===== src/rtl/spi_arb_pkg.sv =====
// Shared definitions for the SPI request arbiter: FSM encoding, length-field
// sizing and the spi_master start-acknowledge timeout.
package spi_arb_pkg;

  typedef enum logic [2:0] {
    ST_IDLE,
    ST_LOAD,
    ST_START,
    ST_WAIT_BUSY,
    ST_WAIT_DONE
  } arb_state_t;

  localparam int BUSY_TIMEOUT = 8;
  localparam int TMR_W        = $clog2(BUSY_TIMEOUT + 1);

  // A length field must hold every value 0..depth inclusive.
  function automatic int len_width(input int depth);
    return $clog2(depth + 1);
  endfunction

endpackage


===== src/rtl/spi_rr_pick.sv =====
// Round-robin picker: scans requesters starting just after ptr (modulo
// NUM_REQ) and returns the first active one as a one-hot winner.
module spi_rr_pick #(
  parameter int NUM_REQ = 4,
  parameter int PTR_W   = 2
) (
  input  logic [NUM_REQ-1:0] req,
  input  logic [PTR_W-1:0]   ptr,
  output logic [NUM_REQ-1:0] winner,
  output logic               valid
);

  always_comb begin
    winner = '0;
    valid  = 1'b0;
    for (int k = 0; k < NUM_REQ; k++) begin
      if (!valid && req[(int'(ptr) + k + 1) % NUM_REQ]) begin
        winner[(int'(ptr) + k + 1) % NUM_REQ] = 1'b1;
        valid = 1'b1;
      end
    end
  end

endmodule


===== src/rtl/spi_req_arbiter.sv =====
// Shares one spi_master between NUM_REQ requesters: grants a burst
// round-robin, copies its bytes into the master FIFO, starts the transfer
// and reports completion (or failure) with a one-cycle done/err pulse.
module spi_req_arbiter
  import spi_arb_pkg::*;
#(
  parameter int NUM_REQ    = 4,
  parameter int DATA_WIDTH = 8,
  parameter int FIFO_DEPTH = 16,
  parameter int LEN_W      = len_width(FIFO_DEPTH)
) (
  input  logic                          clk,
  input  logic                          rst,
  input  logic [NUM_REQ-1:0]            req,
  input  logic [NUM_REQ*LEN_W-1:0]      req_len,
  input  logic [NUM_REQ*DATA_WIDTH-1:0] req_data,
  input  logic [NUM_REQ-1:0]            req_valid,
  output logic [NUM_REQ-1:0]            req_ready,
  output logic [NUM_REQ-1:0]            gnt,
  output logic [NUM_REQ-1:0]            done,
  output logic                          err,
  output logic                          fifo_wr_en,
  output logic [DATA_WIDTH-1:0]         fifo_wr_data,
  input  logic                          fifo_full,
  input  logic                          fifo_empty,
  output logic                          spi_start,
  input  logic                          spi_busy,
  output arb_state_t                    state
);

  localparam int PTR_W = (NUM_REQ > 1) ? $clog2(NUM_REQ) : 1;
  localparam logic [PTR_W-1:0] PTR_RST = PTR_W'(NUM_REQ - 1);

  // Byte handshake on the requester side: a byte moves on a clock edge
  // exactly when req_valid[i] and req_ready[i] are both high; req_ready
  // never depends on req_valid, and only the granted requester sees it.

  logic [PTR_W-1:0]   ptr;
  logic [PTR_W-1:0]   cur;
  logic [PTR_W-1:0]   pick_idx;
  logic [NUM_REQ-1:0] pick_oh;
  logic               pick_valid;
  logic               idle_go;
  logic [LEN_W-1:0]   len_q;
  logic [LEN_W-1:0]   cnt;
  logic [TMR_W-1:0]   tmr;
  logic               len_bad;
  logic               in_load;
  logic               load_fire;

  spi_rr_pick #(
    .NUM_REQ (NUM_REQ),
    .PTR_W   (PTR_W)
  ) u_pick (
    .req    (req),
    .ptr    (ptr),
    .winner (pick_oh),
    .valid  (pick_valid)
  );

  always_comb begin
    pick_idx = '0;
    for (int i = 0; i < NUM_REQ; i++) begin
      if (pick_oh[i]) pick_idx = PTR_W'(i);
    end
  end

  // Arbitration waits out the done cycle so a requester still holding req
  // while it observes done is not granted a second time.
  assign idle_go   = pick_valid && fifo_empty && !spi_busy && (done == '0);
  assign len_bad   = (len_q == '0) || (int'(len_q) > FIFO_DEPTH);
  assign in_load   = (state == ST_LOAD) && !len_bad;
  assign load_fire = in_load && req_valid[cur] && !fifo_full;

  always_comb begin
    req_ready    = '0;
    fifo_wr_en   = load_fire;
    fifo_wr_data = '0;
    if (in_load) begin
      req_ready[cur] = !fifo_full;
      fifo_wr_data   = req_data[cur*DATA_WIDTH +: DATA_WIDTH];
    end
  end

  always_ff @(posedge clk or posedge rst) begin
    if (rst) begin
      state     <= ST_IDLE;
      ptr       <= PTR_RST;
      cur       <= '0;
      len_q     <= '0;
      cnt       <= '0;
      tmr       <= '0;
      gnt       <= '0;
      done      <= '0;
      err       <= 1'b0;
      spi_start <= 1'b0;
    end else begin
      done      <= '0;
      err       <= 1'b0;
      spi_start <= 1'b0;
      case (state)
        ST_IDLE: begin
          if (idle_go) begin
            gnt   <= pick_oh;
            cur   <= pick_idx;
            len_q <= req_len[pick_idx*LEN_W +: LEN_W];
            cnt   <= '0;
            state <= ST_LOAD;
          end
        end
        ST_LOAD: begin
          if (len_bad) begin
            done  <= gnt;
            err   <= 1'b1;
            gnt   <= '0;
            ptr   <= cur;
            state <= ST_IDLE;
          end else if (load_fire) begin
            if (cnt == len_q - 1'b1) begin
              cnt       <= '0;
              spi_start <= 1'b1;
              state     <= ST_START;
            end else begin
              cnt <= cnt + 1'b1;
            end
          end
        end
        ST_START: begin
          tmr   <= '0;
          state <= ST_WAIT_BUSY;
        end
        ST_WAIT_BUSY: begin
          if (spi_busy) begin
            state <= ST_WAIT_DONE;
          end else if (tmr == TMR_W'(BUSY_TIMEOUT - 1)) begin
            done  <= gnt;
            err   <= 1'b1;
            gnt   <= '0;
            ptr   <= cur;
            state <= ST_IDLE;
          end else begin
            tmr <= tmr + 1'b1;
          end
        end
        ST_WAIT_DONE: begin
          if (!spi_busy) begin
            done  <= gnt;
            gnt   <= '0;
            ptr   <= cur;
            state <= ST_IDLE;
          end
        end
        default: state <= ST_IDLE;
      endcase
    end
  end

endmodule


===== config.mk =====
export PLATFORM = ihp-sg13g2
export DESIGN_NAME = spi_req_arbiter
export DESIGN_NICKNAME = d
export VERILOG_FILES = /design/src/rtl/spi_arb_pkg.sv /design/src/rtl/spi_rr_pick.sv /design/src/rtl/spi_req_arbiter.sv
export SDC_FILE = /design/constraint.sdc
export NUM_CORES = 1
export LEC_CHECK = 0
export ABC_CLOCK_PERIOD_IN_PS = 1680
export BUFFER_PORTS_ARGS = -buffer_cell sg13g2_buf_2
export CORE_MARGIN = 22
export CORE_UTILIZATION = 51
export DETAILED_ROUTE_END_ITERATION = 10
export PLACE_DENSITY = 0.82
export SYNTH_ARGS = -nofsm -noshare
export SYNTH_HDL_FRONTEND = slang
export SYNTH_HIERARCHICAL = 1
export SYNTH_SLANG_ARGS = --single-unit

===== constraint.sdc =====
create_clock -name clk -period 1.68 [get_ports clk]
set_input_delay 0.42 -clock clk [delete_from_list [all_inputs] [get_ports clk]]
set_output_delay 0.42 -clock clk [all_outputs]
set_load 0.02 [all_outputs]

==> impl_results.md, run 1 <==
* Total number of clock tree sinks at 31
* Worst setup margin at 0.0686 ns
* Initial antenna violation count at 0
* Clock latency on the worst-skew pair at 0.22 ns
* Power density over cell area at 744 mW/mm^2
* Buffer type at the clock tree root: sg13g2_buf_4
* Routed wl Metal4 at 315 microns
* Critical path required time at 1.26 ns
* Std cell rows at 22
* Tap cell count at 0
* Die span in x at 132 microns
* Area of the die at 0.0173 sq mm
* Post-synthesis instance total at 260
* Startpoint of the worst setup timing path: len_q[1]
* Wire length on Metal3 at 3620 microns
* Via count of the first global-routing pass at 2192
* Total count of hold-check failures in the final report at 0
* Period minus WS final at 1.61 ns
* Net count after synthesis at 325
* TritonCTS clock tree: done
* Leading post-synthesis cells by cell area: sg13g2_dfrbpq_1 39%, sg13g2_mux4_1 8.8%, sg13g2_a21oi_1 5.8%, sg13g2_nor2b_1 5.3%, sg13g2_nand2_1 4.6%
* Critical path peak fanout at 8
* Standby leakage power at 166 nW
* DRT Wirelength at 9580 microns
* Weighted congestion reported at the end of routability-driven placement at 0.554
* Startpoint of the most critical register-to-register path: len_q[1]
* Capturing element type of the critical path: output pin
* Synth unique cells at 30
* Simple-gate share of the synthesized area at 29.4%
* Count leader, synth: sg13g2_dfrbpq_1
* Syn avg cell area at 15.0 sq um
* Relative max-transition margin at 87.4%
* Max-slew violation count at 0
* Synth Warn # at 4
* Total power at 3.77 mW
* Core ar. at 0.00726 sq mm
* Worst R2R Path Depth at 11
* Antenna Violating Nets Remaining at 0
* Count of routing violations after the opening detailed-route iteration at 169
* Die outline height at 132 microns
* Global-route wire length before repair at 14500 microns
* Input/output buffers at 90
* Initial Utilization at 53.8%
* Post-DP HPWL at 7760 microns
* Final worst-path cycle share at 95.9%
* Total number of vias at 2211
* H-tree Lvls at 3
* Arrival time at the worst endpoint at 1.19 ns
* Compound-gate portion of the synthesized area at 12.4%
* Count of pins on the block boundary at 91
* Mux cell area share after synthesis at 13.0%
* Largest family of logic cells by synthesized area: simple AND/OR/NAND/NOR gates
* GRT Residual Overflow at 0
* Seq/Total Area, Yosys at 38.9%
* Metal2 WL at 5640 microns
* Total clock buffers created by CTS at 9
* Post-synth top cells: 31 x sg13g2_dfrbpq_1, 25 x sg13g2_a21oi_1, 25 x sg13g2_nand2_1
* Maximum resistive drop on vdd at 7600 uV
* Cell accounting for the most synthesized area: sg13g2_dfrbpq_1
* Hold Path Depth at 1
* Post-placement worst setup slack at 0.0472 ns
* Most instantiated flip-flop cell in the synthesis netlist: sg13g2_dfrbpq_1
* Post-route DRC at 0
* Proportion of netlist area held by the largest area contributor at 38.9%
* Startpoint type of the worst setup path: flip-flop
* Count of non-filler cells in the finished layout at 381
* Final setup violation count at 0
* Count of inserted antenna diode cells at 0
* Vias per inst at 5.80
* Critical Setup Path Class: reg -> out
* Startpoint of the tightest hold check path: tmr[3]
* Detail-routed net length per standard cell at 25.1 microns
* Sum of negative setup slack at 0 ns
* Worst hold-check path type: reg -> reg
* Fraction of layout cells with a size suffix above 1 at 31.0%
* Number of max-fanout violations in the final report at 0
* Reg clk slew, reported paths at 0.04 ns
* Net total in the final layout at 447
* Cell count after placement at 362
* Post-route clock skew at 0.00804 ns
* Combined area of all synthesized cells at 0.00391 sq mm
* Number of storage elements in the synthesis netlist at 31
* Synthesized-area fraction occupied by xor and xnor cells at 1.49%
* Number of iterations in the first detailed-routing pass at 5
* Result of the run: complete, no violations
* Maximum number of pins on one net before global-route repair at 9
* Area grow syn2layout at 29.6%
* Total of max-cap violations at 0
* Global-route usage over all layers at 7.61%
* Transition at the pin with the smallest max-transition slack at 0.315 ns
* Number of buffers on the longest clock path at 2
* Setup repair after global routing missed its margin: yes
* Achievable Freq at 621 MHz
-- worst paths after layout --
path                                   end  slack (ns)
setup / recovery           fifo_wr_data[7]        0.07
hold / removal                      tmr[3]        0.28
setup reg to reg                    gnt[1]        0.09
hold reg to reg                     tmr[3]        0.28
max in group asynchronous         len_q[4]        0.78
min in group asynchronous           cnt[2]        0.62
-- cells in the final DEF, fill, tap and decap left out, types with 3 or more instances in the layout --
cell type | netlist | layout
sg13g2_o21ai_1 | 17 | 17
sg13g2_nand4_1 | 6 | 6
sg13g2_dfrbpq_1 | 31 | 28
sg13g2_dfrbpq_2 | 0 | 3
sg13g2_nand2b_1 | 12 | 12
sg13g2_nor2_2 | 3 | 3
sg13g2_nor2_1 | 15 | 15
sg13g2_nand2_1 | 25 | 24
sg13g2_buf_1 | 8 | 26
sg13g2_a21oi_1 | 25 | 25
sg13g2_a22oi_1 | 7 | 7
sg13g2_or2_1 | 6 | 6
sg13g2_mux4_1 | 9 | 9
sg13g2_nand3_1 | 12 | 12
sg13g2_nor4_1 | 6 | 5
sg13g2_buf_4 | 2 | 9
sg13g2_inv_1 | 17 | 18
sg13g2_nor2b_1 | 23 | 21
sg13g2_buf_2 | 1 | 94
sg13g2_mux2_1 | 9 | 9
sg13g2_and2_1 | 6 | 6
sg13g2_xnor2_1 | 4 | 4
sg13g2_nor3_1 | 6 | 6
-- worst max-delay path, stage by stage, from the launching register on --
cell,delay (ns)
sg13g2_dfrbpq_2,0.21
sg13g2_nor4_2,0.15
sg13g2_xnor2_1,0.17
sg13g2_nand2_2,0.16
sg13g2_buf_8,0.12
sg13g2_nor2b_1,0.06
sg13g2_buf_2,0.11
-- what timing repair did --
| action | 4_1_cts | 5_1_grt |
|---|---|---|
| hold endpoints to repair | 0 | 0 |
| pin swaps | 1 | 3 |
| setup endpoints to repair | 10 | 19 |
| resized for setup | 2 | 10 |
| hold buffers | 0 | 0 |
| setup buffers | 6 | 4 |
-- layer usage --
layer   vias up  global-route usage (%)  share of wire, %
Metal1     1187                       -                 -
Metal5        -                       0                 0
Metal4        0                  0.0537               3.3
Metal2      972                    21.1                59
Metal3       52                    10.6                38
-- metrics by stage --
step / area, sq um / utilization (%) / hold WS (ns)
floorplan: 3910 / - / 0.257
global placement: 4810 / 66.3 / 0.273
detailed placement: 4810 / 66.3 / 0.275
CTS: 5000 / 68.8 / 0.287
global route: 5060 / 69.7 / 0.297
finish: 5060 / 69.7 / 0.284
-- power breakdown --
| group | switching, mW | internal, mW |
|---|---|---|
| clock | 0.168 | 0.197 |
| combinational | 0.949 | 0.957 |
| sequential | 0.174 | 1.32 |
-- registers in the layout (all words and copies together) (netlist names) --
signal,cells
len_q,5
done,4
cur,2
gnt,4
spi_start,1
state,3
cnt,5
ptr,2
err,1
tmr,4
-- layout make-up --
class / instances / area (sq um)
multi-input cells: 201 / 2220
flip-flops and latches: 31 / 1520
repair buffers: 122 / 1090
inverters: 17 / 92.5
clock inverters: 1 / 5.44
fillers: 372 / 2200
clock buffers: 9 / 131
-- cell families (layout without fill, tap and decap cells) --
kind of cell,after synthesis,count (layout)
compound gates,51,51
xor+xnor,4,4
buf+inv,28,149
flops,31,31
mux,18,18
simple gates,128,128
No activity file was read; power rests on OpenSTA's default activity.
==> run 2, diff against run 1 <==
--- a/config.mk
+++ b/config.mk
@@ -5,10 +5,12 @@
 export SDC_FILE = /design/constraint.sdc
 export NUM_CORES = 1
 export LEC_CHECK = 0
+export ABC_AREA = 1
 export ABC_CLOCK_PERIOD_IN_PS = 1680
 export BUFFER_PORTS_ARGS = -buffer_cell sg13g2_buf_2
+export CORE_ASPECT_RATIO = 2
 export CORE_MARGIN = 22
-export CORE_UTILIZATION = 51
+export CORE_UTILIZATION = 52
 export DETAILED_ROUTE_END_ITERATION = 10
 export PLACE_DENSITY = 0.82
 export SYNTH_ARGS = -nofsm -noshare
==> impl_results.md, run 2 <==
* Switching fraction of total power at 41.7% (+7.4 points)
* Initial Utilization at 53.4% (-0.40 points)
* Relative max-transition margin at 89.5% (+2.0 points)
* Maximum resistive drop on vdd at 29500 uV (+290%)
* Setup repair after global routing missed its margin: yes
* Hold buffers post-CTS at 0 (unchanged)
* Global-route usage over all layers at 8.35% (+0.74 points)
* Buffer type at the clock tree root: sg13g2_buf_4
* Synth Warn # at 4 (unchanged)
* Post-synth top cells: 100 x sg13g2_nand2_1, 48 x sg13g2_inv_1, 34 x sg13g2_o21ai_1
* H-tree Lvls at 3 (unchanged)
* Result of the run: complete, no violations
* Count of routing violations after the opening detailed-route iteration at 195 (+15%)
* Power density over cell area at 776 mW/mm^2 (+4.3%)
* Max-slew violation count at 0 (unchanged)
* Net switching power of the design at 1.87 mW (+45%)
* Post-route clock skew at 0.00403 ns (-0.00401 ns)
* Combinational Power Share at 58.8% (+8.2 points)
* Period minus WS final at 1.63 ns (+0.0194 ns)
* Fraction of layout cells with a size suffix above 1 at 31.1% (+0.12 points)
* Total of max-cap violations at 0 (unchanged)
* Antenna Violating Nets Remaining at 0 (unchanged)
* Number of iterations in the first detailed-routing pass at 4 (-1)
* RR Endpoint: len_q[1]
* Capturing element type of the critical path: output pin
* DRT Wirelength at 11700 microns (+22%)
* Total number of clock tree sinks at 31 (unchanged)
* Number of storage elements in the synthesis netlist at 31 (unchanged)
* Area grow syn2layout at 37.0%
* Total count of hold-check failures in the final report at 0 (unchanged)
* Critical path peak fanout at 6 (-2)
* Reg clk slew, reported paths at 0.04 ns (about the same)
* GRT Residual Overflow at 0 (unchanged)
* Count of inserted antenna diode cells at 0 (unchanged)
* Multi-input logic area at 0.00245 sq mm (+10%)
* Post-DP HPWL at 9560 microns (+23%)
* Registers with the most flip-flops: cnt x5, len_q x5
* Number of max-fanout violations in the final report at 0 (unchanged)
* Syn avg cell area at 12.0 sq um (-20%)
* Initial antenna violation count at 0 (unchanged)
* Vias per inst at 5.73 (-1.3%)
* Total internal power at 2.62 mW (+5.6%)
* Startpoint of the worst setup timing path: cur[0]
* Post-synthesis instance total at 352 (+35%)
* Most instantiated flip-flop cell in the synthesis netlist: sg13g2_dfrbpq_1
* Count leader, synth: sg13g2_nand2_1
* Combined area of all synthesized cells at 0.00422 sq mm (+8.0%)
* Critical path required time at 1.26 ns (about the same)
* Input/output buffers at 90 (unchanged)
* Number of buffers on the longest clock path at 2 (unchanged)
* Standby leakage power at 169 nW (+1.6%)
* Transition at the pin with the smallest max-transition slack at 0.264 ns (-0.0509 ns)
* Final setup violation count at 0 (unchanged)
* Count of pins on the block boundary at 91 (unchanged)
* Core ar. at 0.00790 sq mm (+8.8%)
* Die span in x at 108 microns (-18%)
* Arrival time at the worst endpoint at 1.21 ns (+0.02 ns)
* Slowest stage cell, crit path: sg13g2_dfrbpq_1
* TritonCTS clock tree: done
* Synth unique cells at 27 (-10%)
* Cell accounting for the most synthesized area: sg13g2_dfrbpq_1
* Worst setup margin at 0.0492 ns (-0.0194 ns)
* Clock latency on the worst-skew pair at 0.22 ns (about the same)
* Critical Setup Path Class: reg -> out
* Startpoint type of the worst setup path: flip-flop
* Maximum number of pins on one net before global-route repair at 9 (unchanged)
* Proportion of netlist area held by the largest area contributor at 36.0% (-2.9 points)
* Seq/Total Area, Yosys at 36.0% (-2.9 points)
* Global-route wire length before repair at 16400 microns (+14%)
* Total power at 4.49 mW (+19%)
* Startpoint of the most critical register-to-register path: ptr[0]
* Critical Path, Cell by Cell: nor2_1, buf_1, a22oi_1, a21oi_2, buf_2
* Worst hold-check path type: reg -> reg
* Number of inserted filler cells in the final layout at 403 (+8.3%)
* Achievable Freq at 613 MHz (-1.2%)
* Top library cells by usage in the layout, fill and taps aside: 94 x sg13g2_nand2_1, 94 x sg13g2_buf_2, 43 x sg13g2_buf_1, 42 x sg13g2_inv_1, 34 x sg13g2_o21ai_1
* Net total in the final layout at 571 (+28%)
* Register-to-register setup slack at 0.09 ns (about the same)
* Max stage delay on crit path at 0.23 ns (+0.02 ns)
* Post-route DRC at 0 (unchanged)
* Via count of the first global-routing pass at 2432 (+11%)
* Total number of vias at 2893 (+31%)
* Share of total power in the clock network at 8.2% (-1.5 points)
* Post-placement worst setup slack at -0.0959 ns (-0.143 ns)
* Leading post-synthesis cells by cell area: sg13g2_dfrbpq_1 36%, sg13g2_nand2_1 17%, sg13g2_o21ai_1 7.3%, sg13g2_inv_1 6.2%, sg13g2_a22oi_1 4.6%
* Tap cell count at 0 (unchanged)
* Worst R2R Path Depth at 15 (+4)
* Die outline height at 171 microns (+30%)
* Std cell rows at 33 (+50%)
* Capturing element of the worst setup path: fifo_wr_data[6]
* Weighted congestion reported at the end of routability-driven placement at 0.558 (+0.65%)
* Area taken by flip-flops and latches at 0.00152 sq mm (unchanged)
* Net count after synthesis at 417 (+28%)
* Total clock buffers created by CTS at 9 (unchanged)
* Part of the power in registers at 33.0% (-6.7 points)
* Area of the die at 0.0185 sq mm (+6.7%)
* Detail-routed net length per standard cell at 23.1 microns (-8.0%)
* Final worst-path cycle share at 97.1% (+1.2 points)
run 2: cell count changes in the layout (fill, tap and decap cells not counted), moves of 9 or more:
| cell | before | now |
|---|---|---|
| sg13g2_mux4_1 | 9 | 0 |
| sg13g2_a22oi_1 | 7 | 18 |
| sg13g2_o21ai_1 | 17 | 34 |
| sg13g2_nand2b_1 | 12 | 1 |
| sg13g2_nand2_1 | 24 | 94 |
| sg13g2_inv_1 | 18 | 42 |
| sg13g2_a21oi_1 | 25 | 13 |
| sg13g2_buf_1 | 26 | 43 |
| sg13g2_nor2b_1 | 21 | 11 |
run 2: critical path, delay by kind of cell, from the launching register on:
kind | cells | cell delay (ns)
flip-flops | 1 | 0.23
buffers and inverters | 2 | 0.32
AO/OA/AOI/OAI | 2 | 0.23
AND/OR/NAND/NOR | 1 | 0.21
run 2: area by class of cell:
type,count,share of cell area [%]
repair buffers,146,23.5
clock buffers,9,2.26
flip-flops and latches,31,26.4
clock inverters,1,0.0942
multi-input cells,267,42.3
inverters,51,5.43
run 2: cell families after synthesis:
| group | count (synthesis) | share of synthesized area [%] |
|---|---|---|
| mux | 1 | 0.430 |
| flops | 31 | 36.0 |
| buf+inv | 54 | 8.60 |
| compound gates | 75 | 17.1 |
| simple gates | 182 | 34.7 |
| xor+xnor | 9 | 3.10 |
run 2: metal layers:
metal	wire length, microns	part of all wire (%)	global-route usage, %	up-vias
Metal1	-	-	-	1491
Metal2	6760	58	25.8	1260
Metal3	4080	35	9.58	142
Metal4	845	7.2	0	0
Metal5	0	0	0	-
run 2: repair_timing:
action,CTS,global route
resized for setup,4,42
pin swaps,0,14
gates cloned,0,0
setup endpoints to repair,14,30
setup buffers,0,16
run 2: power groups by stage:
| stage | registers [mW] | logic [mW] | clock network (mW) |
|---|---|---|---|
| floorplan | 1.48 | 1.54 | 0 |
| global route | 1.50 | 2.90 | 0.403 |
| global placement | 1.47 | 2.21 | 0 |
| finish | 1.48 | 2.64 | 0.367 |
| detailed placement | 1.48 | 2.26 | 0 |
| CTS | 1.47 | 2.28 | 0.373 |
run 2: worst min-delay path by stage:
stage	cells after the start	endpoint	from	slack [ns]
6_report	2	tmr[2]	tmr[2]	0.29
2_1_floorplan	1	tmr[3]	tmr[3]	0.26
4_1_cts	2	tmr[2]	tmr[2]	0.29
5_1_grt	1	tmr[3]	tmr[3]	0.31
3_3_place_gp	1	tmr[3]	tmr[3]	0.27
3_5_place_dp	2	tmr[2]	tmr[2]	0.28
run 2: stage by stage:
step	TNS (ns)	area, sq um	hold slack (ns)	util (%)	std cells
floorplan	0	4220	0.258	-	352
finish	0	5780	0.291	73.1	505
global route	-0.528	5780	0.308	73.1	505
detailed placement	-0.897	5310	0.280	67.2	479
global placement	-0.296	5310	0.267	67.2	479
CTS	-0.00404	5450	0.290	69.0	489
==> run 3, diff against run 2 <==
--- a/config.mk
+++ b/config.mk
@@ -11,8 +11,10 @@
 export CORE_ASPECT_RATIO = 2
 export CORE_MARGIN = 22
 export CORE_UTILIZATION = 52
+export CTS_BUF_LIST = sg13g2_buf_16
 export DETAILED_ROUTE_END_ITERATION = 10
 export PLACE_DENSITY = 0.82
+export REMOVE_ABC_BUFFERS = 1
 export SYNTH_ARGS = -nofsm -noshare
 export SYNTH_HDL_FRONTEND = slang
 export SYNTH_HIERARCHICAL = 1
==> impl_results.md, run 3 (synthesis results as in run 2) <==
* Result of the run: complete, no violations
* Total number of vias at 2944 (+1.8%)
* Total of max-cap violations at 0 (unchanged)
* Critical path required time at 1.70 ns (+0.44 ns)
* Top library cells by usage in the layout, fill and taps aside: 92 x sg13g2_buf_2, 88 x sg13g2_nand2_1, 43 x sg13g2_buf_1, 41 x sg13g2_inv_1, 34 x sg13g2_o21ai_1
* Transition at the pin with the smallest max-transition slack at 0.246 ns (-0.0183 ns)
* Critical path peak fanout at 8 (+2)
* H-tree Lvls at 3 (unchanged)
* Number of iterations in the first detailed-routing pass at 4 (unchanged)
* Number of buffers on the longest clock path at 2 (unchanged)
* DRT Wirelength at 11900 microns (+2.3%)
* Area grow syn2layout at 40.6%
* Busiest layer in global routing: Metal2
* Core ar. at 0.00790 sq mm (unchanged)
* Standby leakage power at 170 nW (+1.0%)
* Input/output buffers at 90 (unchanged)
* Critical Path, Cell by Cell: buf_8, inv_2, o21ai_1, nand2_1, nand2_2, nor2_2, nand3b_1, nand3_1, nor4_2, buf_1, nor2b_2, nor2_2, nand2_2, o21ai_1
* TritonCTS clock tree: done
* Total power at 5.07 mW (+13%)
* Post-DP HPWL at 9780 microns (+2.4%)
* Achievable Freq at 618 MHz (+0.72%)
* Weighted congestion reported at the end of routability-driven placement at 0.551 (-1.3%)
* Number of inserted filler cells in the final layout at 364 (-9.7%)
* Worst R2R Path Depth at 14 (-1)
* Max stage delay on crit path at 0.20 ns (-0.03 ns)
* Global-route usage over all layers at 8.82% (+0.46 points)
* Global-route track usage on Metal3 at 9.58% (unchanged)
* Arrival time at the worst endpoint at 1.64 ns (+0.43 ns)
* Global routing usage on Metal4 at 0.956% (+0.96 points)
* Leading cell type in the layout, fill and taps excluded: sg13g2_buf_2
* Maximum number of pins on one net before global-route repair at 9 (unchanged)
* Final setup violation count at 0 (unchanged)
* Relative max-transition margin at 90.2% (+0.73 points)
* Slowest stage cell, crit path: sg13g2_nor4_2
* Startpoint of the most critical register-to-register path: ptr[0]
* Dominant delay contributor by cell family on the critical path: simple AND/OR/NAND/NOR gates
* Count of routing violations after the opening detailed-route iteration at 253 (+30%)
* Total number of clock tree sinks at 31 (unchanged)
* Net total in the final layout at 566 (-0.88%)
* Depth of the critical timing path with buffers and inverters included at 14 (+9)
* Number of max-fanout violations in the final report at 0 (unchanged)
* Count of non-filler cells in the finished layout at 500 (-0.99%)
* Fraction of layout cells with a size suffix above 1 at 30.2% (-0.89 points)
* Sum of negative setup slack at 0 ns (unchanged)
* Final worst-path cycle share at 96.4% (-0.69 points)
* Total count of hold-check failures in the final report at 0 (unchanged)
* Capturing element type of the critical path: flip-flop
* Total clock buffers created by CTS at 9 (unchanged)
* Placed inst area at 0.00533 sq mm (+0.38%)
* Vias per inst at 5.89 (+2.8%)
* Cell count after placement at 482 (+0.63%)
* Metal2 routing resource usage after global routing at 26.9% (+1.2 points)
* RR Endpoint: gnt[3]
* Hold buffers post-CTS at 0 (unchanged)
* Post-route DRC at 0 (unchanged)
* Tap cell count at 0 (unchanged)
* Registers with the most flip-flops: cnt x5, len_q x5
* Reg clk slew, reported paths at 0.02 ns (-0.02 ns)
* Buffer type at the clock tree root: sg13g2_buf_16
* Capturing element of the worst setup path: gnt[3]
* Count of pins on the block boundary at 91 (unchanged)
* Maximum resistive drop on vdd at 15900 uV (-46%)
* Clock latency on the worst-skew pair at 0.16 ns (-0.06 ns)
* Startpoint of the worst setup timing path: req[1]
* Die outline height at 171 microns (unchanged)
* Final standard cell area without fillers at 0.00593 sq mm (+2.7%)
* Setup repair after global routing missed its margin: yes
* Max-slew violation count at 0 (unchanged)
* Register-to-register setup slack at 0.07 ns (-0.02 ns)
* Count of buffering cells on the critical path with inverters included at 3 (+1)
* Period minus WS final at 1.62 ns (-0.0117 ns)
* Area of the die at 0.0185 sq mm (unchanged)
* Global-route wire length before repair at 17200 microns (+5.1%)
* Initial Utilization at 53.4% (unchanged)
* Worst hold-check path type: reg -> reg
* Power density over cell area at 855 mW/mm^2 (+10%)
* Std cell rows at 33 (unchanged)
* Count of inserted antenna diode cells at 0 (unchanged)
* GRT Residual Overflow at 0 (unchanged)
* Via count of the first global-routing pass at 2541 (+4.5%)
* Detail-routed net length per standard cell at 23.9 microns (+3.3%)
* Initial antenna violation count at 0 (unchanged)
* Startpoint type of the worst setup path: primary input
* Critical Setup Path Class: in -> reg
* Post-route clock skew at 0.00195 ns (-0.00208 ns)
* Antenna Violating Nets Remaining at 0 (unchanged)
* Die span in x at 108 microns (unchanged)
* Final core utilization at 75.1% (+2.0 points)
-- run 3: cell types whose count changed in the layout (fill, tap and decap cells not counted), moves of 2 or more --
cell / before / now
sg13g2_a21oi_1: 13 / 20
sg13g2_nand2_2: 10 / 16
sg13g2_buf_16: 0 / 9
sg13g2_nand2_1: 94 / 88
sg13g2_inv_2: 5 / 7
sg13g2_buf_2: 94 / 92
sg13g2_buf_8: 7 / 3
sg13g2_buf_4: 11 / 3
sg13g2_a21oi_2: 8 / 1
-- run 3: worst min path at each step --
stage                       from      to  slack (ns)  cells after the start
after detailed placement  tmr[3]  tmr[3]        0.27                      1
after global placement    tmr[3]  tmr[3]        0.27                      1
final                     tmr[3]  tmr[3]        0.27                      1
after CTS                 tmr[3]  tmr[3]        0.28                      1
after global routing      tmr[3]  tmr[3]        0.29                      1
after floorplan           tmr[3]  tmr[3]        0.26                      1
-- run 3: power by group --
group	internal [mW]	switching, mW
clock	0.778	0.271
sequential	1.35	0.145
combinational	0.994	1.54
-- run 3: repair_timing --
| item | in CTS | in global routing |
|---|---|---|
| setup endpoints to repair | 6 | 22 |
| setup buffers | 0 | 8 |
| pin swaps | 0 | 14 |
| resized for setup | 1 | 35 |
-- run 3: final cells by class --
class	instances	area (sq um)	area share (%)
clock buffer	9	408	6.88
timing repair buffer	141	1260	21.3
multi-input combinational	267	2420	40.8
clock inverter	1	5.44	0.0917
inverter	51	312	5.26
sequential	31	1520	25.7
-- run 3: layer usage --
metal / vias up / routed length [microns]
Metal1: 1477 / -
Metal2: 1294 / 6800
Metal3: 171 / 4120
Metal4: 2 / 1020
Metal5: - / 6
-- run 3: stage by stage --
step	hold slack, ns	setup WS (ns)
2_1_floorplan	0.258	-0.0868
3_3_place_gp	0.267	-0.100
3_5_place_dp	0.268	-0.117
4_1_cts	0.275	0.00580
5_1_grt	0.287	-0.0542
6_report	0.275	0.0608
